==> config.mk <==
export PLATFORM = asap7
export DESIGN_NAME = pipe_ctrl_flat
export DESIGN_NICKNAME = d
export VERILOG_FILES = /design/src/rtl/pipe_ctrl_if.sv /design/src/rtl/pipe_ctrl.sv /design/src/flat_wrapper.sv
export SDC_FILE = /design/constraint.sdc
export NUM_CORES = 1
export LEC_CHECK = 0
export BUFFER_PORTS_ARGS = -buffer_cell BUFx2_ASAP7_75t_R
export CORE_MARGIN = 0.75
export CORE_UTILIZATION = 40
export CORNER = WC
export DETAILED_ROUTE_END_ITERATION = 10
export PLACE_DENSITY = 0.85
export SYNTH_ARGS = -nofsm -noshare
export SYNTH_HDL_FRONTEND = slang
export SYNTH_SLANG_ARGS = --single-unit
==> constraint.sdc <==
# times in ps, capacitances in fF
create_clock -name clk -period 390 [get_ports clk]
set_input_delay 19.5 -clock clk [delete_from_list [all_inputs] [get_ports clk]]
set_output_delay 19.5 -clock clk [all_outputs]
set_load 10 [all_outputs]
==> src/rtl/pipe_ctrl_if.sv <==
// pipe_ctrl_if: bundle of hazard inputs and pipeline-register controls that
// connects the 5-stage core datapath to the hazard/sequencing controller.
//
// Signals (direction as seen by the controller, modport slave):
//   id_r1Num, id_r2Num       in   decode-stage source register numbers
//   id_r1Used, id_r2Used     in   decode instruction actually reads that source
//   ex_memReadEnable         in   instruction in EX is a load
//   ex_regWriteEnable        in   instruction in EX writes a register
//   ex_regWriteNum           in   destination of the EX instruction
//   ex_halt                  in   halt instruction is in EX
//   ex_branchTaken           in   EX resolved a redirect (branch/jump/siic)
//   imem_stall, dmem_stall   in   instruction / data memory busy
//   pc_en .. memwb_en        out  pipeline register enables
//   ifid_flush, idex_flush   out  load a NOP into IF/ID, ID/EX on this edge
//   halted                   out  core stopped
//   stall_cnt, flush_cnt     out  performance counters
//
// Modports: master = datapath side, slave = controller side.
interface pipe_ctrl_if;
  logic [2:0]  id_r1Num;
  logic [2:0]  id_r2Num;
  logic        id_r1Used;
  logic        id_r2Used;
  logic        ex_memReadEnable;
  logic        ex_regWriteEnable;
  logic [2:0]  ex_regWriteNum;
  logic        ex_halt;
  logic        ex_branchTaken;
  logic        imem_stall;
  logic        dmem_stall;
  logic        pc_en;
  logic        ifid_en;
  logic        idex_en;
  logic        exmem_en;
  logic        memwb_en;
  logic        ifid_flush;
  logic        idex_flush;
  logic        halted;
  logic [15:0] stall_cnt;
  logic [15:0] flush_cnt;

  modport master (
    output id_r1Num, id_r2Num, id_r1Used, id_r2Used,
           ex_memReadEnable, ex_regWriteEnable, ex_regWriteNum,
           ex_halt, ex_branchTaken, imem_stall, dmem_stall,
    input  pc_en, ifid_en, idex_en, exmem_en, memwb_en,
           ifid_flush, idex_flush, halted, stall_cnt, flush_cnt
  );

  modport slave (
    input  id_r1Num, id_r2Num, id_r1Used, id_r2Used,
           ex_memReadEnable, ex_regWriteEnable, ex_regWriteNum,
           ex_halt, ex_branchTaken, imem_stall, dmem_stall,
    output pc_en, ifid_en, idex_en, exmem_en, memwb_en,
           ifid_flush, idex_flush, halted, stall_cnt, flush_cnt
  );
endinterface

==> src/rtl/pipe_ctrl.sv <==
// pipe_ctrl: hazard and sequencing controller for the 5-stage core.
// Resolves, in priority order, data-memory stalls, taken-branch flushes,
// halt entry, load-use bubbles and instruction-memory stalls, then drains
// EX/MEM/WB after a halt before reporting the core stopped.
//
// Parameters:
//   DRAIN_CYC  cycles from halt sampled in EX to halted (EX, MEM, WB drain)
// Ports:
//   clk   core clock
//   rst   asynchronous active-low reset
//   bus   pipe_ctrl_if.slave: hazard inputs, register enables/flushes,
//         halted flag and performance counters
// Configuration macro:
//   PIPE_CTRL_PERF_EN  builds the saturating stall/flush counters; when
//                      undefined both counters read 0.
//
// Enables and flushes are combinational so that a hazard seen this cycle
// controls the very next edge. A held register has enable 0/flush 0, a
// flushed register has enable 1/flush 1.
module pipe_ctrl #(
  parameter int unsigned DRAIN_CYC = 3
) (
  input logic        clk,
  input logic        rst,
  pipe_ctrl_if.slave bus
);

  typedef enum logic [1:0] {
    ST_RUN    = 2'd0,
    ST_DRAIN  = 2'd1,
    ST_HALTED = 2'd2
  } state_t;

  localparam logic [1:0] DCNT_INIT = 2'(DRAIN_CYC - 1);

  state_t     state_r;
  logic [1:0] dcnt_r;

  logic load_use_s;
  logic halt_take_s;
  logic pc_en_s;
  logic ifid_en_s;
  logic idex_en_s;
  logic exmem_en_s;
  logic memwb_en_s;
  logic ifid_flush_s;
  logic idex_flush_s;

  // A load in EX whose destination feeds an ID source needs one bubble.
  assign load_use_s = bus.ex_memReadEnable & bus.ex_regWriteEnable &
                      ((bus.id_r1Used & (bus.id_r1Num == bus.ex_regWriteNum)) |
                       (bus.id_r2Used & (bus.id_r2Num == bus.ex_regWriteNum)));

  // Halt is taken only when the pipe advances and no redirect overrides it.
  assign halt_take_s = bus.ex_halt & ~bus.ex_branchTaken & ~bus.dmem_stall;

  // Per-register enable/flush decode from state and current hazards.
  always_comb begin
    pc_en_s      = 1'b0;
    ifid_en_s    = 1'b0;
    idex_en_s    = 1'b0;
    exmem_en_s   = 1'b0;
    memwb_en_s   = 1'b0;
    ifid_flush_s = 1'b0;
    idex_flush_s = 1'b0;
    if (!rst) begin
      // Hold NOPs in the front registers while reset is asserted.
      ifid_flush_s = 1'b1;
      idex_flush_s = 1'b1;
    end else begin
      case (state_r)
        ST_RUN: begin
          if (bus.dmem_stall) begin
            // Whole pipe frozen; defaults already hold every register.
            pc_en_s = 1'b0;
          end else if (bus.ex_branchTaken) begin
            pc_en_s      = 1'b1;
            ifid_en_s    = 1'b1;
            idex_en_s    = 1'b1;
            exmem_en_s   = 1'b1;
            memwb_en_s   = 1'b1;
            ifid_flush_s = 1'b1;
            idex_flush_s = 1'b1;
          end else if (bus.ex_halt) begin
            // Stop fetching; everything behind the halt becomes NOPs.
            ifid_en_s    = 1'b1;
            idex_en_s    = 1'b1;
            exmem_en_s   = 1'b1;
            memwb_en_s   = 1'b1;
            ifid_flush_s = 1'b1;
            idex_flush_s = 1'b1;
          end else if (load_use_s) begin
            // Hold PC and IF/ID, inject one bubble into EX.
            idex_en_s    = 1'b1;
            exmem_en_s   = 1'b1;
            memwb_en_s   = 1'b1;
            idex_flush_s = 1'b1;
          end else if (bus.imem_stall) begin
            ifid_en_s    = 1'b1;
            idex_en_s    = 1'b1;
            exmem_en_s   = 1'b1;
            memwb_en_s   = 1'b1;
            ifid_flush_s = 1'b1;
          end else begin
            pc_en_s    = 1'b1;
            ifid_en_s  = 1'b1;
            idex_en_s  = 1'b1;
            exmem_en_s = 1'b1;
            memwb_en_s = 1'b1;
          end
        end
        ST_DRAIN: begin
          ifid_en_s    = 1'b1;
          idex_en_s    = 1'b1;
          exmem_en_s   = ~bus.dmem_stall;
          memwb_en_s   = ~bus.dmem_stall;
          ifid_flush_s = 1'b1;
          idex_flush_s = 1'b1;
        end
        ST_HALTED: begin
          pc_en_s = 1'b0;
        end
        default: begin
          ifid_flush_s = 1'b1;
          idex_flush_s = 1'b1;
        end
      endcase
    end
  end

  // Sequencing FSM: RUN until a halt is taken, count down the drain, stop.
  always_ff @(posedge clk or negedge rst) begin
    if (!rst) begin
      state_r <= ST_RUN;
      dcnt_r  <= 2'd0;
    end else begin
      case (state_r)
        ST_RUN: begin
          if (halt_take_s) begin
            state_r <= ST_DRAIN;
            dcnt_r  <= DCNT_INIT;
          end else begin
            state_r <= ST_RUN;
            dcnt_r  <= dcnt_r;
          end
        end
        ST_DRAIN: begin
          // A data-memory stall freezes MEM/WB, so the drain pauses too.
          if (bus.dmem_stall) begin
            state_r <= ST_DRAIN;
            dcnt_r  <= dcnt_r;
          end else if (dcnt_r == 2'd0) begin
            state_r <= ST_HALTED;
            dcnt_r  <= 2'd0;
          end else begin
            state_r <= ST_DRAIN;
            dcnt_r  <= dcnt_r - 2'd1;
          end
        end
        ST_HALTED: begin
          state_r <= ST_HALTED;
          dcnt_r  <= 2'd0;
        end
        default: begin
          state_r <= ST_RUN;
          dcnt_r  <= 2'd0;
        end
      endcase
    end
  end

  assign bus.pc_en      = pc_en_s;
  assign bus.ifid_en    = ifid_en_s;
  assign bus.idex_en    = idex_en_s;
  assign bus.exmem_en   = exmem_en_s;
  assign bus.memwb_en   = memwb_en_s;
  assign bus.ifid_flush = ifid_flush_s;
  assign bus.idex_flush = idex_flush_s;
  assign bus.halted     = rst & (state_r == ST_HALTED);

`ifdef PIPE_CTRL_PERF_EN
  logic        stall_inc_s;
  logic        flush_inc_s;
  logic [15:0] stall_cnt_r;
  logic [15:0] flush_cnt_r;

  // Count only hazards that actually shaped the outputs in RUN.
  assign stall_inc_s = (state_r == ST_RUN) &
                       (bus.dmem_stall |
                        (~bus.ex_branchTaken & ~bus.ex_halt & load_use_s));
  assign flush_inc_s = (state_r == ST_RUN) & ~bus.dmem_stall & bus.ex_branchTaken;

  // Saturating performance counters.
  always_ff @(posedge clk or negedge rst) begin
    if (!rst) begin
      stall_cnt_r <= 16'h0000;
      flush_cnt_r <= 16'h0000;
    end else begin
      if (stall_inc_s && (stall_cnt_r != 16'hFFFF)) begin
        stall_cnt_r <= stall_cnt_r + 16'd1;
      end else begin
        stall_cnt_r <= stall_cnt_r;
      end
      if (flush_inc_s && (flush_cnt_r != 16'hFFFF)) begin
        flush_cnt_r <= flush_cnt_r + 16'd1;
      end else begin
        flush_cnt_r <= flush_cnt_r;
      end
    end
  end

  assign bus.stall_cnt = stall_cnt_r;
  assign bus.flush_cnt = flush_cnt_r;
`else
  assign bus.stall_cnt = 16'h0000;
  assign bus.flush_cnt = 16'h0000;
`endif

endmodule

==> src/flat_wrapper.sv <==
// flat-port wrapper written by rule: the top's interface ports become plain ports
module pipe_ctrl_flat 
#(
  parameter int unsigned DRAIN_CYC = 3
)
  (clk, rst, bus_id_r1Num, bus_id_r2Num, bus_id_r1Used, bus_id_r2Used, bus_ex_memReadEnable, bus_ex_regWriteEnable, bus_ex_regWriteNum, bus_ex_halt, bus_ex_branchTaken, bus_imem_stall, bus_dmem_stall, bus_pc_en, bus_ifid_en, bus_idex_en, bus_exmem_en, bus_memwb_en, bus_ifid_flush, bus_idex_flush, bus_halted, bus_stall_cnt, bus_flush_cnt);
  pipe_ctrl_if bus_i ();
  input logic clk;
  input logic rst;
  input wire logic [$bits(bus_i.id_r1Num)-1:0] bus_id_r1Num;
  input wire logic [$bits(bus_i.id_r2Num)-1:0] bus_id_r2Num;
  input wire logic [$bits(bus_i.id_r1Used)-1:0] bus_id_r1Used;
  input wire logic [$bits(bus_i.id_r2Used)-1:0] bus_id_r2Used;
  input wire logic [$bits(bus_i.ex_memReadEnable)-1:0] bus_ex_memReadEnable;
  input wire logic [$bits(bus_i.ex_regWriteEnable)-1:0] bus_ex_regWriteEnable;
  input wire logic [$bits(bus_i.ex_regWriteNum)-1:0] bus_ex_regWriteNum;
  input wire logic [$bits(bus_i.ex_halt)-1:0] bus_ex_halt;
  input wire logic [$bits(bus_i.ex_branchTaken)-1:0] bus_ex_branchTaken;
  input wire logic [$bits(bus_i.imem_stall)-1:0] bus_imem_stall;
  input wire logic [$bits(bus_i.dmem_stall)-1:0] bus_dmem_stall;
  output wire logic [$bits(bus_i.pc_en)-1:0] bus_pc_en;
  output wire logic [$bits(bus_i.ifid_en)-1:0] bus_ifid_en;
  output wire logic [$bits(bus_i.idex_en)-1:0] bus_idex_en;
  output wire logic [$bits(bus_i.exmem_en)-1:0] bus_exmem_en;
  output wire logic [$bits(bus_i.memwb_en)-1:0] bus_memwb_en;
  output wire logic [$bits(bus_i.ifid_flush)-1:0] bus_ifid_flush;
  output wire logic [$bits(bus_i.idex_flush)-1:0] bus_idex_flush;
  output wire logic [$bits(bus_i.halted)-1:0] bus_halted;
  output wire logic [$bits(bus_i.stall_cnt)-1:0] bus_stall_cnt;
  output wire logic [$bits(bus_i.flush_cnt)-1:0] bus_flush_cnt;
  assign bus_i.id_r1Num = bus_id_r1Num;
  assign bus_i.id_r2Num = bus_id_r2Num;
  assign bus_i.id_r1Used = bus_id_r1Used;
  assign bus_i.id_r2Used = bus_id_r2Used;
  assign bus_i.ex_memReadEnable = bus_ex_memReadEnable;
  assign bus_i.ex_regWriteEnable = bus_ex_regWriteEnable;
  assign bus_i.ex_regWriteNum = bus_ex_regWriteNum;
  assign bus_i.ex_halt = bus_ex_halt;
  assign bus_i.ex_branchTaken = bus_ex_branchTaken;
  assign bus_i.imem_stall = bus_imem_stall;
  assign bus_i.dmem_stall = bus_dmem_stall;
  assign bus_pc_en = bus_i.pc_en;
  assign bus_ifid_en = bus_i.ifid_en;
  assign bus_idex_en = bus_i.idex_en;
  assign bus_exmem_en = bus_i.exmem_en;
  assign bus_memwb_en = bus_i.memwb_en;
  assign bus_ifid_flush = bus_i.ifid_flush;
  assign bus_idex_flush = bus_i.idex_flush;
  assign bus_halted = bus_i.halted;
  assign bus_stall_cnt = bus_i.stall_cnt;
  assign bus_flush_cnt = bus_i.flush_cnt;
  pipe_ctrl #(.DRAIN_CYC(DRAIN_CYC)) u_core (.clk(clk), .rst(rst), .bus(bus_i));
endmodule
==> asap7_excerpts/config.mk <==
# Excerpt of asap7/config.mk
# The design's config.mk overrides what is set with ?=.
export DONT_USE_CELLS          = *x1p*_ASAP7* *xp*_ASAP7*
export DONT_USE_CELLS          += SDF* ICG*
export PLACE_DENSITY ?= 0.60
export MIN_ROUTING_LAYER       ?= M2
export MIN_CLK_ROUTING_LAYER   ?= M4
export MAX_ROUTING_LAYER       ?= M7
==> asap7_excerpts/tech.lef <==
# Excerpt of asap7/lef/asap7_tech_1x_201209.lef
LAYER M2
  TYPE ROUTING ;
  DIRECTION HORIZONTAL ;
  WIDTH 0.018 ;
  PITCH 0.045 0.036 ;
END M2
LAYER M3
  TYPE ROUTING ;
  DIRECTION VERTICAL ;
  PITCH 0.036 ;
  WIDTH 0.018 ;
END M3
LAYER M4
  TYPE ROUTING ;
  DIRECTION HORIZONTAL ;
  PITCH 0.048 ;
  WIDTH 0.024 ;
END M4
LAYER M5
  TYPE ROUTING ;
  DIRECTION VERTICAL ;
  PITCH 0.048 ;
  WIDTH 0.024 ;
END M5
LAYER M6
  TYPE ROUTING ;
  DIRECTION HORIZONTAL ;
  PITCH 0.064 ;
  WIDTH 0.032 ;
END M6
LAYER M7
  TYPE ROUTING ;
  DIRECTION VERTICAL ;
  PITCH 0.064 ;
  WIDTH 0.032 ;
  TYPE ROUTING ;
  DIRECTION VERTICAL ;
END M7
# Excerpt of asap7/lef/asap7sc7p5t_28_R_1x_220121a.lef
SITE asap7sc7p5t
  CLASS CORE ;
  SIZE 0.054 BY 0.270 ;
END asap7sc7p5t
==> asap7_excerpts/setRC.tcl <==
# Excerpt of asap7/setRC.tcl
# Resistance in kohm and capacitance in fF, per um of wire. Final timing uses extracted values instead.
set_layer_rc -layer M2 -resistance 4.62311E-02 -capacitance 1.84542E-01
set_layer_rc -layer M3 -resistance 3.63251E-02 -capacitance 1.53955E-01
set_layer_rc -layer M4 -resistance 2.03083E-02 -capacitance 1.89434E-01
set_layer_rc -layer M5 -resistance 1.93005E-02 -capacitance 1.71593E-01
set_layer_rc -layer M6 -resistance 1.18619E-02 -capacitance 1.76146E-01
set_layer_rc -layer M7 -resistance 1.25311E-02 -capacitance 1.47030E-01
set_wire_rc -signal -resistance 3.23151E-02 -capacitance 1.73323E-01
set_wire_rc -clock -resistance 5.13971E-02 -capacitance 1.44549E-01
==> asap7_excerpts/cells.lib <==
/* Excerpt of the cell library that the flow read, with its values unchanged. Cells: for some kinds
   of gate, the type with the most instances after synthesis of the first run. Some cells of the
   worst setup path after layout of the first run are included. Some of that path's arcs have their
   delay table, with only the index points near the path's slews and loads. Of an arc's conditions,
   only those that set its delay on the path are kept. Further tables are examples, with their first
   few index points only. Units and nominal conditions, the same in each file, are given once. Other
   cells, attributes and tables are omitted. */
/* asap7/lib/NLDM/asap7sc7p5t_AO_RVT_SS_nldm_211120.lib.gz */
library (asap7sc7p5t_AO_RVT_SS_nldm_211120) {
  delay_model : table_lookup;
  capacitive_load_unit (1,ff);
  leakage_power_unit : "1pW";
  time_unit : "1ps";
  voltage_unit : "1V";
  input_threshold_pct_fall : 50;
  input_threshold_pct_rise : 50;
  nom_temperature : 100;
  nom_voltage : 0.63;
  output_threshold_pct_fall : 50;
  output_threshold_pct_rise : 50;
  slew_lower_threshold_pct_fall : 10;
  slew_lower_threshold_pct_rise : 10;
  slew_upper_threshold_pct_fall : 90;
  slew_upper_threshold_pct_rise : 90;
  operating_conditions (PVT_0P63V_100C) {
    process : 1;
    temperature : 100;
    voltage : 0.63;
  }
  lu_table_template (delay_template_7x7_x1) {
    variable_1 : input_net_transition;
    variable_2 : total_output_net_capacitance;
  }
  cell (AO21x1_ASAP7_75t_R) {
    area : 0.08748;
    leakage_power () {
      value : 1595.57;
    }
    pin (Y) {
      direction : output;
      function : "(A1 * A2) + (B)";
      timing () {
        related_pin : "B";
        timing_sense : positive_unate;
        timing_type : combinational;
        when : "(!A1 * A2)";
        cell_fall (delay_template_7x7_x1) {
          index_1 ("5, 10, 20");
          index_2 ("0.72, 1.44");
          values ( \
            "31.2939, 35.9284", \
            "32.5565, 37.1781", \
            "34.9007, 39.5338" \
          );
        }
      }
    }
    pin (A1) {
      direction : input;
      capacitance : 0.514506;
    }
    pin (A2) {
      direction : input;
      capacitance : 0.528252;
    }
    pin (B) {
      direction : input;
      capacitance : 0.529141;
    }
  }
}
/* asap7/lib/NLDM/asap7sc7p5t_INVBUF_RVT_SS_nldm_220122.lib.gz */
library (asap7sc7p5t_INVBUF_RVT_SS_nldm_211120) {
  lu_table_template (delay_template_7x7_x1) {
    variable_1 : input_net_transition;
    variable_2 : total_output_net_capacitance;
  }
  power_lut_template (power_template_7x7_x1) {
    variable_1 : input_transition_time;
    variable_2 : total_output_net_capacitance;
  }
  cell (BUFx2_ASAP7_75t_R) {
    area : 0.0729;
    leakage_power () {
      value : 1885.9;
    }
    pin (Y) {
      direction : output;
      function : "A";
      internal_power () {
        related_pin : "A";
        rise_power (power_template_7x7_x1) {
          index_1 ("5, 10");
          index_2 ("1.44, 2.88");
          values ( \
            "0.136934, 0.143171", \
            "0.135041, 0.141069" \
          );
        }
      }
    }
    pin (A) {
      direction : input;
      capacitance : 0.5065;
    }
  }
  cell (BUFx3_ASAP7_75t_R) {
    area : 0.08748;
    pin (Y) {
      direction : output;
      function : "A";
      timing () {
        related_pin : "A";
        timing_sense : positive_unate;
        timing_type : combinational;
        cell_fall (delay_template_7x7_x1) {
          index_1 ("20, 40");
          index_2 ("5.76, 11.52");
          values ( \
            "39.1304, 49.1311", \
            "46.0787, 56.0753" \
          );
        }
      }
    }
    pin (A) {
      direction : input;
      capacitance : 0.587707;
    }
  }
  cell (INVx1_ASAP7_75t_R) {
    area : 0.04374;
    leakage_power () {
      value : 707.158;
    }
    pin (Y) {
      direction : output;
      function : "!A";
    }
    pin (A) {
      direction : input;
      capacitance : 0.578766;
    }
  }
}
/* asap7/lib/NLDM/asap7sc7p5t_OA_RVT_SS_nldm_211120.lib.gz */
library (asap7sc7p5t_OA_RVT_SS_nldm_211120) {
  lu_table_template (delay_template_7x7_x1) {
    variable_1 : input_net_transition;
    variable_2 : total_output_net_capacitance;
  }
  cell (OA211x2_ASAP7_75t_R) {
    area : 0.11664;
    pin (Y) {
      direction : output;
      function : "(A1 * B * C) + (A2 * B * C)";
      timing () {
        related_pin : "B";
        timing_sense : positive_unate;
        timing_type : combinational;
        when : "(A1 * A2 * C)";
        cell_fall (delay_template_7x7_x1) {
          index_1 ("10, 20, 40");
          index_2 ("1.44, 2.88");
          values ( \
            "54.3689, 60.5942", \
            "57.5715, 63.7942", \
            "64.5959, 70.8144" \
          );
        }
      }
    }
    pin (A1) {
      direction : input;
      capacitance : 0.452518;
    }
    pin (A2) {
      direction : input;
      capacitance : 0.481403;
    }
    pin (B) {
      direction : input;
      capacitance : 0.364942;
    }
    pin (C) {
      direction : input;
      capacitance : 0.375156;
    }
  }
}
/* asap7/lib/NLDM/asap7sc7p5t_SEQ_RVT_SS_nldm_220123.lib */
library (asap7sc7p5t_SEQ_RVT_SS_nldm_220123) {
  lu_table_template (delay_template_7x7) {
    variable_1 : input_net_transition;
    variable_2 : total_output_net_capacitance;
  }
  power_lut_template (passive_power_template_7x1) {
    variable_1 : input_transition_time;
  }
  cell (DFFASRHQNx1_ASAP7_75t_R) {
    area : 0.37908;
    leakage_power () {
      value : 4004.39;
    }
    pin (QN) {
      direction : output;
      function : "IQN";
      timing () {
        related_pin : "CLK";
        timing_sense : non_unate;
        timing_type : rising_edge;
        cell_rise (delay_template_7x7) {
          index_1 ("10, 20");
          index_2 ("0.72, 1.44, 2.88, 5.76");
          values ( \
            "77.2531, 85.3986, 98.8772, 121.191", \
            "80.9714, 89.1247, 102.605, 124.919" \
          );
        }
      }
    }
    pin (CLK) {
      direction : input;
      capacitance : 0.433982;
      internal_power () {
        when : "(!D * !RESETN * !SETN * !QN)";
        rise_power (passive_power_template_7x1) {
          index_1 ("5, 10, 20");
          values ( \
            "0.212268, 0.210696, 0.208206" \
          );
        }
      }
    }
    pin (D) {
      direction : input;
      capacitance : 0.527811;
    }
    pin (RESETN) {
      direction : input;
      capacitance : 0.704025;
    }
    pin (SETN) {
      direction : input;
      capacitance : 1.02641;
    }
    ff (IQN,IQNN) {
      clear : "!SETN";
      clocked_on : "CLK";
      next_state : "!D";
      preset : "!RESETN";
    }
  }
}
/* asap7/lib/NLDM/asap7sc7p5t_SIMPLE_RVT_SS_nldm_211120.lib.gz */
library (asap7sc7p5t_SIMPLE_RVT_SS_nldm_211120) {
  lu_table_template (delay_template_7x7_x1) {
    variable_1 : input_net_transition;
    variable_2 : total_output_net_capacitance;
  }
  cell (NAND2x1_ASAP7_75t_R) {
    area : 0.08748;
    pin (Y) {
      direction : output;
      function : "(!A) + (!B)";
      timing () {
        related_pin : "A";
        timing_sense : negative_unate;
        timing_type : combinational;
        cell_fall (delay_template_7x7_x1) {
          index_1 ("40, 80");
          index_2 ("1.44, 2.88, 5.76");
          values ( \
            "22.4295, 29.7093, 42.6", \
            "28.7459, 37.6811, 52.6073" \
          );
        }
      }
    }
    pin (A) {
      direction : input;
      capacitance : 0.924899;
    }
    pin (B) {
      direction : input;
      capacitance : 0.924444;
    }
  }
  cell (OR3x1_ASAP7_75t_R) {
    area : 0.08748;
    pin (Y) {
      direction : output;
      function : "(A) + (B) + (C)";
      timing () {
        related_pin : "A";
        timing_sense : positive_unate;
        timing_type : combinational;
        cell_fall (delay_template_7x7_x1) {
          index_1 ("40, 80");
          index_2 ("0.72, 1.44");
          values ( \
            "48.7704, 54.2611", \
            "58.1873, 64.1409" \
          );
        }
      }
    }
    pin (A) {
      direction : input;
      capacitance : 0.549179;
    }
    pin (B) {
      direction : input;
      capacitance : 0.510903;
    }
    pin (C) {
      direction : input;
      capacitance : 0.511424;
    }
  }
  cell (XOR2x2_ASAP7_75t_R) {
    area : 0.16038;
    leakage_power () {
      value : 3291.53;
    }
    pin (Y) {
      direction : output;
      function : "(A * !B) + (!A * B)";
    }
    pin (A) {
      direction : input;
      capacitance : 0.847255;
    }
    pin (B) {
      direction : input;
      capacitance : 0.901156;
    }
  }
}
### Cells and area after synthesis of the first run, for the excerpt's cell types

Instances and area
* BUFx2: count 34, area 2.479 sq um
* INVx1: count 9, area 0.394 sq um
* XOR2x2: count 6, area 0.962 sq um
* AO21x1: count 5, area 0.437 sq um
* DFFASRHQNx1: count 4, area 1.516 sq um
* OR3x1: count 4, area 0.350 sq um
* NAND2x1: count 3, area 0.262 sq um
* OA211x2: count 2, area 0.233 sq um
* BUFx3: count 1, area 0.087 sq um
* types not in the excerpt (13): count 23, area 2.289 sq um
* total: count 91, area 9.010 sq um

### Cell delays on the worst setup path of the routed design of the first run

Extracted parasitics: loads include the wires, and delays are computed at the effective capacitance, not at the whole load.

* path type: register -> output
* launch clock arrival: 50.2 ps

Arcs
* DFFASRHQNx1: arc CLK->QN, transitions rise->rise, input wire delay 0.0 ps, input slew 13.3 ps, load capacitance 2.34 fF, arc delay 94.9 ps
* NAND2x1: arc A->Y, transitions rise->fall, input wire delay 0.2 ps, input slew 55.1 ps, load capacitance 3.89 fF, arc delay 37.4 ps
* OR3x1: arc A->Y, transitions fall->fall, input wire delay 0.3 ps, input slew 46.6 ps, load capacitance 0.57 fF, arc delay 49.2 ps
* AO21x1: arc B->Y, transitions fall->fall, input wire delay 0.0 ps, input slew 17.4 ps, load capacitance 0.43 fF, arc delay 32.4 ps
* OA211x2: arc B->Y, transitions fall->fall, input wire delay 0.0 ps, input slew 12.7 ps, load capacitance 0.69 fF, arc delay 52.0 ps
* BUFx3: arc A->Y, transitions fall->fall, input wire delay 0.0 ps, input slew 20.4 ps, load capacitance 10.19 fF, arc delay 46.5 ps

* data arrival time: 364.1 ps
* data required time: 370.5 ps
* slack: 6.4 ps

==> impl_metrics.json, run 1 <==
{
  "avgSynthCellArea_um2": 0.09901,
  "detail-route-antenna-nets": 0,
  "drc": 0,
  "fp-row-count": 17,
  "route.m4.wl_um": 32,
  "cp-end-kind": "output pin",
  "core_um2": 21.56,
  "status": "finished clean",
  "synth_flop_cell": "DFFASRHQNx1",
  "grt_usage_pct": 5.587,
  "netlist_top_cells_area": "BUFx2 28%, DFFASRHQNx1 17%, XOR2x2 11%, AO21x1 4.9%, OA21x2 4.5%",
  "drive_gt1_share_pct": 39.02,
  "endpoint": "bus_ifid_flush",
  "setup_violations": 0,
  "finClkSkew_ps": 2.747,
  "die_y_um": 6.246,
  "path_clk_slew_ps": 15,
  "dp_hpwl_um": 159.4,
  "cts_tree": "built",
  "fp.dieArea_um2": 39.01,
  "drv_slew": 0,
  "num-nets-final": 144,
  "yosysTopAreaCell": "BUFx2",
  "synth.distinct_cells": 22,
  "reg2reg_depth": 3,
  "yosys-top-cells-count": "34 x BUFx2, 9 x INVx1, 6 x XOR2x2, 5 x AO21x1",
  "cts_root_buffer": "BUFx2",
  "clk_path_buf_depth": 2,
  "pre_cts_ws_ps": 32.87,
  "vias_per_cell": 4.694,
  "areaGrowthSynthToFinish_pct": 25.90,
  "synthArstFlopShare_pct": 100.0,
  "tightest_slew_ps": 83.78,
  "dp_cells": 150,
  "design_area_um2": 11.34,
  "ir_worst_vdd_mv": 3.578,
  "hold_class": "in2async",
  "p_leak_nw": 98.54,
  "fp.dieW_um": 6.246,
  "diodes": 0,
  "worstSetupPathType": "reg2out",
  "syn_area_um2": 9.010,
  "r2r_start": "u_core.state_r[0]",
  "cts_buffers": 3,
  "finalCritPeriodShare_pct": 98.35,
  "fin_total_pwr_mw": 0.1026,
  "ios": 59,
  "instances_no_fill": 157,
  "drv_cap": 0,
  "ys_seq_area_share_pct": 16.83,
  "grt_pass1_vias": 726,
  "wl_m3_um": 78,
  "grt_max_degree": 8,
  "wl_m2_um": 45,
  "cts_sinks": 4,
  "netlist.area_leader.share_pct": 27.51,
  "ys_ff_latch": 4,
  "synth_warnings": 1,
  "grt_overflow": 0,
  "power_density_nw_per_um2": 9045,
  "placed_area_um2": 10.82,
  "startpoint": "u_core.state_r[0]",
  "period_minus_slack_ps": 383.6,
  "port_buffers": 26,
  "r2r_slack_ps": 116,
  "post-synth-top-count-cell": "BUFx2",
  "clk_latency_ps": 51,
  "cp.required_ps": 371,
  "drt_iter0_markers": 8,
  "htree_levels": 1,
  "firstDrtPassIters": 2,
  "finalHoldViolations": 0,
  "critPathLaunchType": "flop",
  "gp_congestion": 0.5037,
  "rsz0062_at_grt": "true",
  "crit_arrival_ps": 364,
  "worst_slew_margin_rel_pct": 73.82,
  "vias": 737,
  "holdWs_ps": 15.31,
  "grt_pass1_wl_um": 260,
  "routed.top_layer": "M5",
  "start_util_pct": 41.78,
  "finalWorstSetupSlack_ps": 6.436,
  "fmax_ghz": 2.607,
  "wl_per_cell_um": 1.127,
  "syn_inst": 91,
  "wl_um": 177,
  "r2r-end": "u_core.state_r[1]",
  "path_max_fanout": 6
}
## worst max-delay path, cell delays in order, from the launching register on
cell	delay [ps]
DFFASRHQNx1	95
NAND2x1	37
OR3x1	49
AO21x1	32
OA211x2	52
BUFx3	46
## metrics by stage
stage	util, %	TNS [ps]
final	52.60	0
after global placement	50.17	0
after CTS	52.26	0
after global routing	52.60	-7.885
after detailed placement	50.17	0
after floorplan	-	0
## repair_timing
item	4_1_cts	5_1_grt
hold endpoints to repair	4	0
gates resized for setup	1	0
setup endpoints to repair	2	2
hold buffers	2	0
gates cloned	0	0
setup buffers	1	1
## where the power goes
group | switching, mW | leakage, nW | internal (mW)
clock | 0.00379 | 2.83 | 0.00601
combinational | 0.0497 | 87.2 | 0.0221
sequential | 0.00566 | 8.47 | 0.0152
## cells in the final DEF, fill, tap and decap left out, drive strengths merged
cell       count
OR3            4
INV            9
AND4           2
AND5           1
XOR2           6
AOI21          2
AND3           2
DFFASRHQN      4
NOR2           2
BUF           33
OA21           4
AOI211         1
NAND2          3
OR2            1
OA211          2
AO221          1
AO21           5
TIEHI          4
AND2           2
OR4            3
TIELO         32
## worst min path at each step
stage	end	slack, ps
final	u_core.dcnt_r[0]	15
after global routing	u_core.dcnt_r[0]	15
after CTS	u_core.dcnt_r[0]	16
after detailed placement	u_core.dcnt_r[0]	18
after global placement	u_core.dcnt_r[0]	18
after floorplan	u_core.dcnt_r[0]	-9
## routing by layer
metal	vias to the layer above	GRT usage, %
M7	-	0
M6	0	0
M5	0	3.879
M4	33	4.795
M3	81	10.70
M2	329	8.508
M1	294	-
## logic make-up after synthesis
logic type	after synthesis	synth area share [%]
buffers and inverters	44	32.85
and+or+nand+nor	20	20.55
xor gates and xnor gates	6	10.68
other	2	0.9709
AOI/OAI and AO/OA	15	18.12
DFF	4	16.83
## state kept, by name, indices dropped and copies added, names as in the netlist
register and cells:
u_core.dcnt_r 2, u_core.state_r 2
## final cells by class
type                       count  area [um2]
sequential                     4       1.516
inverter                       9      0.3937
tie                           36       1.575
clock buffer                   3      0.2187
tap                           34      0.9914
timing repair buffer          30       2.202
fill                         129       10.22
multi-input combinational     41       4.447
Note: power is estimated with default switching activity, not from simulation.
==> inputs of run 2 (changes only) <==
clock period = 405 ps   (was 390 ps; I/O delays follow)
==> impl_metrics.json, run 2 (synthesis results as in run 1) <==
{
  "grt_usage_pct": 5.219,
  "diodes": 0,
  "dp_hpwl_um": 156.8,
  "power_density_nw_per_um2": 8673,
  "grtUsagem3_pct": 10.34,
  "vias_per_cell": 4.744,
  "final_core_util_pct": 52.26,
  "fp-row-count": 17,
  "tightest_slew_ps": 88.44,
  "cpMaxStageDelayCell": "DFFASRHQNx1",
  "pre_cts_ws_ps": 50.04,
  "wl_um": 173,
  "drc": 0,
  "fmax_ghz": 2.605,
  "critPathMaxStageDelay_ps": 95,
  "path_clk_slew_ps": 15,
  "p_leak_nw": 97.47,
  "cp-end-kind": "output pin",
  "port_buffers": 26,
  "die_y_um": 6.246,
  "period_minus_slack_ps": 383.9,
  "finalCritPeriodShare_pct": 94.79,
  "drive_gt1_share_pct": 38.52,
  "finClkSkew_ps": 2.472,
  "design_area_um2": 11.27,
  "drv_cap": 0,
  "dp_cells": 150,
  "worst_slew_margin_rel_pct": 72.36,
  "ir_worst_vdd_mv": 2.882,
  "clk_latency_ps": 51,
  "cts_sinks": 4,
  "core_um2": 21.56,
  "firstDrtPassIters": 2,
  "status": "finished clean",
  "grt_pass1_vias": 714,
  "grt_max_degree": 8,
  "fin_total_pwr_mw": 0.09774,
  "finalHoldViolations": 0,
  "worstSetupPathType": "reg2out",
  "crit_chain": "NAND2x1 > OR3x1 > AO21x1 > OA211x2 > BUFx3",
  "grt_pass1_wl_um": 243,
  "worst-path-buf-inv": 1,
  "grt_overflow": 0,
  "grt.busiest_layer": "M3",
  "cts_buffers": 3,
  "largestRegisters": "u_core.dcnt_r (2), u_core.state_r (2)",
  "gp_congestion": 0.5041,
  "areaGrowthSynthToFinish_pct": 25.09,
  "final_cell_mix": "32 x TIELOx1, 31 x BUFx2, 9 x INVx1, 6 x XOR2x2, 5 x AO21x1",
  "hold_class": "in2async",
  "drt_iter0_markers": 17,
  "detail-route-antenna-nets": 0,
  "crit_arrival_ps": 364,
  "path_max_fanout": 6,
  "use_m4_pct": 3.509,
  "htree_levels": 1,
  "fp.dieW_um": 6.246,
  "setup_violations": 0,
  "holdWs_ps": 16.76,
  "fin_setup_tns_ps": 0,
  "num-nets-final": 143,
  "fp.dieArea_um2": 39.01,
  "ios": 59,
  "wl_per_cell_um": 1.109,
  "mostFrequentLayoutCell": "TIELOx1",
  "cp.required_ps": 385,
  "start_util_pct": 41.78,
  "vias": 740,
  "finalWorstSetupSlack_ps": 21.10,
  "placed_area_um2": 10.82,
  "instances_no_fill": 156,
  "clk_path_buf_depth": 2,
  "critical_path.top_delay_family": "flip-flops",
  "critPathLaunchType": "flop",
  "cts_root_buffer": "BUFx2",
  "rsz0062_at_grt": "false",
  "drv_slew": 0,
  "m2_usage_pct": 8.290,
  "cts_tree": "built"
}
-- run 2: per-layer routing --
layer / up-vias / wire length (um)
M1: 292 / -
M2: 338 / 46
M3: 74 / 75
M4: 36 / 28
M5: 0 / 22
M6: 0 / 0
M7: - / 0
-- run 2: path summary, 6_finish.rpt --
check / start / to / slack [ps] / cells past startpoint
hold / removal: rst / u_core.dcnt_r[0] / 17 / 3
hold reg to reg: u_core.dcnt_r[1] / u_core.dcnt_r[1] / 129 / 2
setup / recovery: u_core.state_r[0] / bus_ifid_flush / 21 / 5
setup reg to reg: u_core.state_r[0] / u_core.state_r[1] / 131 / 3
min in group clk: bus_dmem_stall / u_core.state_r[0] / 29 / 3
max in group asynchronous: rst / u_core.dcnt_r[1] / 368 / 3
-- run 2: power breakdown --
group | internal, mW | switching, mW
sequential | 0.0146 | 0.00572
clock | 0.00579 | 0.00360
combinational | 0.0205 | 0.0475
total | 0.0408 | 0.0568
-- run 2: worst reg2reg max path: cells and delay by family, from the launching register on --
family,cells,stage delay (ps)
flops,1,101
simple gates,1,68
buf+inv,1,49
compound gates,1,26
-- run 2: what timing repair did --
| action | in CTS | in global routing |
|---|---|---|
| gates resized for setup | 0 | 1 |
| pin swaps | 0 | 0 |
| hold endpoints to repair | 4 | 0 |
| setup buffers | 1 | 0 |
| endpoints found under the setup margin | 1 | 1 |
| hold buffers | 2 | 0 |
-- run 2: layout make-up --
class / count / area [um2]
inverter: 9 / 0.3937
tap: 34 / 0.9914
fill: 126 / 10.29
clock buffer: 3 / 0.2187
tie: 36 / 1.575
sequential: 4 / 1.516
multi-input combinational: 41 / 4.447
timing repair buffer: 29 / 2.129
==> inputs of run 3 (changes only) <==
PLACE_DENSITY = 0.81   (was 0.85)
==> impl_metrics.json, run 3 (synthesis results as in run 1) <==
{
  "status": "finished clean",
  "crit_arrival_ps": 363,
  "seq_area_um2": 1.516,
  "design_area_um2": 11.27,
  "cts_sinks": 4,
  "vias_per_cell": 4.712,
  "path_clk_slew_ps": 15,
  "multi_input_area_um2": 4.447,
  "wl_um": 176,
  "pwr-share-seq_pct": 20.7,
  "grt_pass1_wl_um": 253,
  "wl_m2_um": 52,
  "dp_cells": 150,
  "num-nets-final": 143,
  "rsz0062_at_grt": "false",
  "largestRegisters": "u_core.dcnt_r (2), u_core.state_r (2)",
  "drc": 0,
  "r2r_slack_ps": 135,
  "areaGrowthSynthToFinish_pct": 25.09,
  "ir_worst_vdd_mv": 2.938,
  "final_cell_mix": "32 x TIELOx1, 31 x BUFx2, 9 x INVx1, 6 x XOR2x2, 5 x AO21x1",
  "hold_class": "in2async",
  "fp-row-count": 17,
  "pwr-share-comb_pct": 69.7,
  "core_um2": 21.56,
  "detail-route-antenna-nets": 0,
  "diodes": 0,
  "worst_slew_margin_rel_pct": 72.51,
  "reg2reg_depth": 3,
  "grt_max_degree": 8,
  "critical_path.top_delay_family": "flip-flops",
  "critPathLaunchType": "flop",
  "cts_tree": "built",
  "tightest_slew_ps": 87.97,
  "wl_per_cell_um": 1.128,
  "path_max_fanout": 7,
  "dp_hpwl_um": 159.4,
  "finalHoldViolations": 0,
  "cpMaxStageDelayCell": "DFFASRHQNx1",
  "instances_no_fill": 156,
  "r2r_start": "u_core.state_r[0]",
  "finClkSkew_ps": 2.673,
  "clk_path_buf_depth": 2,
  "power_density_nw_per_um2": 8628,
  "fmax_ghz": 2.606,
  "fp.dieArea_um2": 39.01,
  "drive_gt1_share_pct": 38.52,
  "port_buffers": 26,
  "placed_area_um2": 10.82,
  "critPathMaxStageDelay_ps": 113,
  "ios": 59,
  "cts_buffers": 3,
  "r2r-end": "u_core.state_r[1]",
  "clkPwrFrac_pct": 9.6,
  "nFillCells": 150,
  "route.m4.wl_um": 36,
  "die_y_um": 6.246,
  "firstDrtPassIters": 2,
  "intPower_mw": 0.04084,
  "cts_root_buffer": "BUFx2",
  "setup_violations": 0,
  "period_minus_slack_ps": 383.7,
  "htree_levels": 1,
  "grt_pass1_vias": 706,
  "grt_usage_pct": 5.464,
  "fin_setup_tns_ps": 0,
  "p_leak_nw": 97.47,
  "vias": 735,
  "grt_overflow": 0,
  "power.switching_mw": 0.05631,
  "clk_latency_ps": 50,
  "drv_slew": 0,
  "cp.required_ps": 385,
  "finalCritPeriodShare_pct": 94.75,
  "wl_m3_um": 72,
  "worstSetupPathType": "reg2out",
  "mostFrequentLayoutCell": "TIELOx1",
  "drt_iter0_markers": 27,
  "crit_chain": "INVx1 > OR4x1 > AOI21x1 > BUFx2",
  "start_util_pct": 41.78,
  "drv_cap": 0,
  "cp-end-kind": "output pin",
  "swShare_pct": 57.91,
  "gp_congestion": 0.4833,
  "worst-path-buf-inv": 2,
  "fp.dieW_um": 6.246
}
[run 3: cell counts in the layout (fill, tap and decap cells not counted)]
Identical to the previous run, type by type.
[run 3: worst max-delay path by stage]
| stage | slack (ps) | end | depth (start not counted) | from |
|---|---|---|---|---|
| finish | 21 | bus_pc_en | 4 | u_core.state_r[1] |
| CTS | 12 | bus_ifid_flush | 5 | u_core.state_r[0] |
| global route | 7 | bus_pc_en | 4 | u_core.state_r[1] |
| detailed placement | 49 | bus_ifid_flush | 5 | u_core.state_r[0] |
| floorplan | 51 | bus_ifid_en | 4 | u_core.state_r[0] |
| global placement | 54 | bus_ifid_flush | 5 | u_core.state_r[0] |
[run 3: layer usage]
layer	part of all wire (%)	global-route usage [%]	up-vias
M6	0	0	0
M5	7.4	3.152	0
M4	20	4.795	24
M1	-	-	292
M7	0	0	-
M2	30	9.339	344
M3	41	9.982	75
[run 3: final cells by class]
type | count | share of cell area [%]
inverters | 9 | 3.493
multi-input cells | 41 | 39.46
clock buffers | 3 | 1.940
flip-flops and latches | 4 | 13.45
well taps | 34 | 8.797
tie cells | 36 | 13.97
repair buffers | 29 | 18.89
[run 3: worst register-to-register path, stage by stage (launching register included)]
cell and delay, ps:
DFFASRHQNx1 100, INVx1 48, AND5x1 66, AO21x1 25
[run 3: per-stage QoR]
| step | worst slack, ps | utilization [%] | power, mW | hold WS, ps |
|---|---|---|---|---|
| finish | 21.28 | 52.26 | 0.09724 | 17.72 |
| global route | 6.912 | 52.26 | 0.1007 | 17.03 |
| CTS | 12.35 | 52.20 | 0.09694 | 18.29 |
| detailed placement | 49.40 | 50.17 | 0.08633 | 19.09 |
| global placement | 54.31 | 50.17 | 0.08570 | 19.29 |
| floorplan | 50.82 | - | 0.08178 | -7.998 |
[run 3: timing repair]
action | 4_1_cts | 5_1_grt
resized for setup | 0 | 1
pin swaps | 0 | 0
setup endpoints to repair | 1 | 1
endpoints found under the hold margin | 4 | 0
hold buffers | 2 | 0
setup buffers | 1 | 0
[run 3: power by group through the flow]
| stage | clock [mW] | sequential [mW] | combinational (mW) |
|---|---|---|---|
| floorplan | 0 | 0.0199 | 0.0618 |
| global placement | 0 | 0.0207 | 0.0650 |
| detailed placement | 0 | 0.0208 | 0.0655 |
| CTS | 0.00932 | 0.0201 | 0.0675 |
| global route | 0.0101 | 0.0206 | 0.0701 |
| finish | 0.00932 | 0.0202 | 0.0678 |
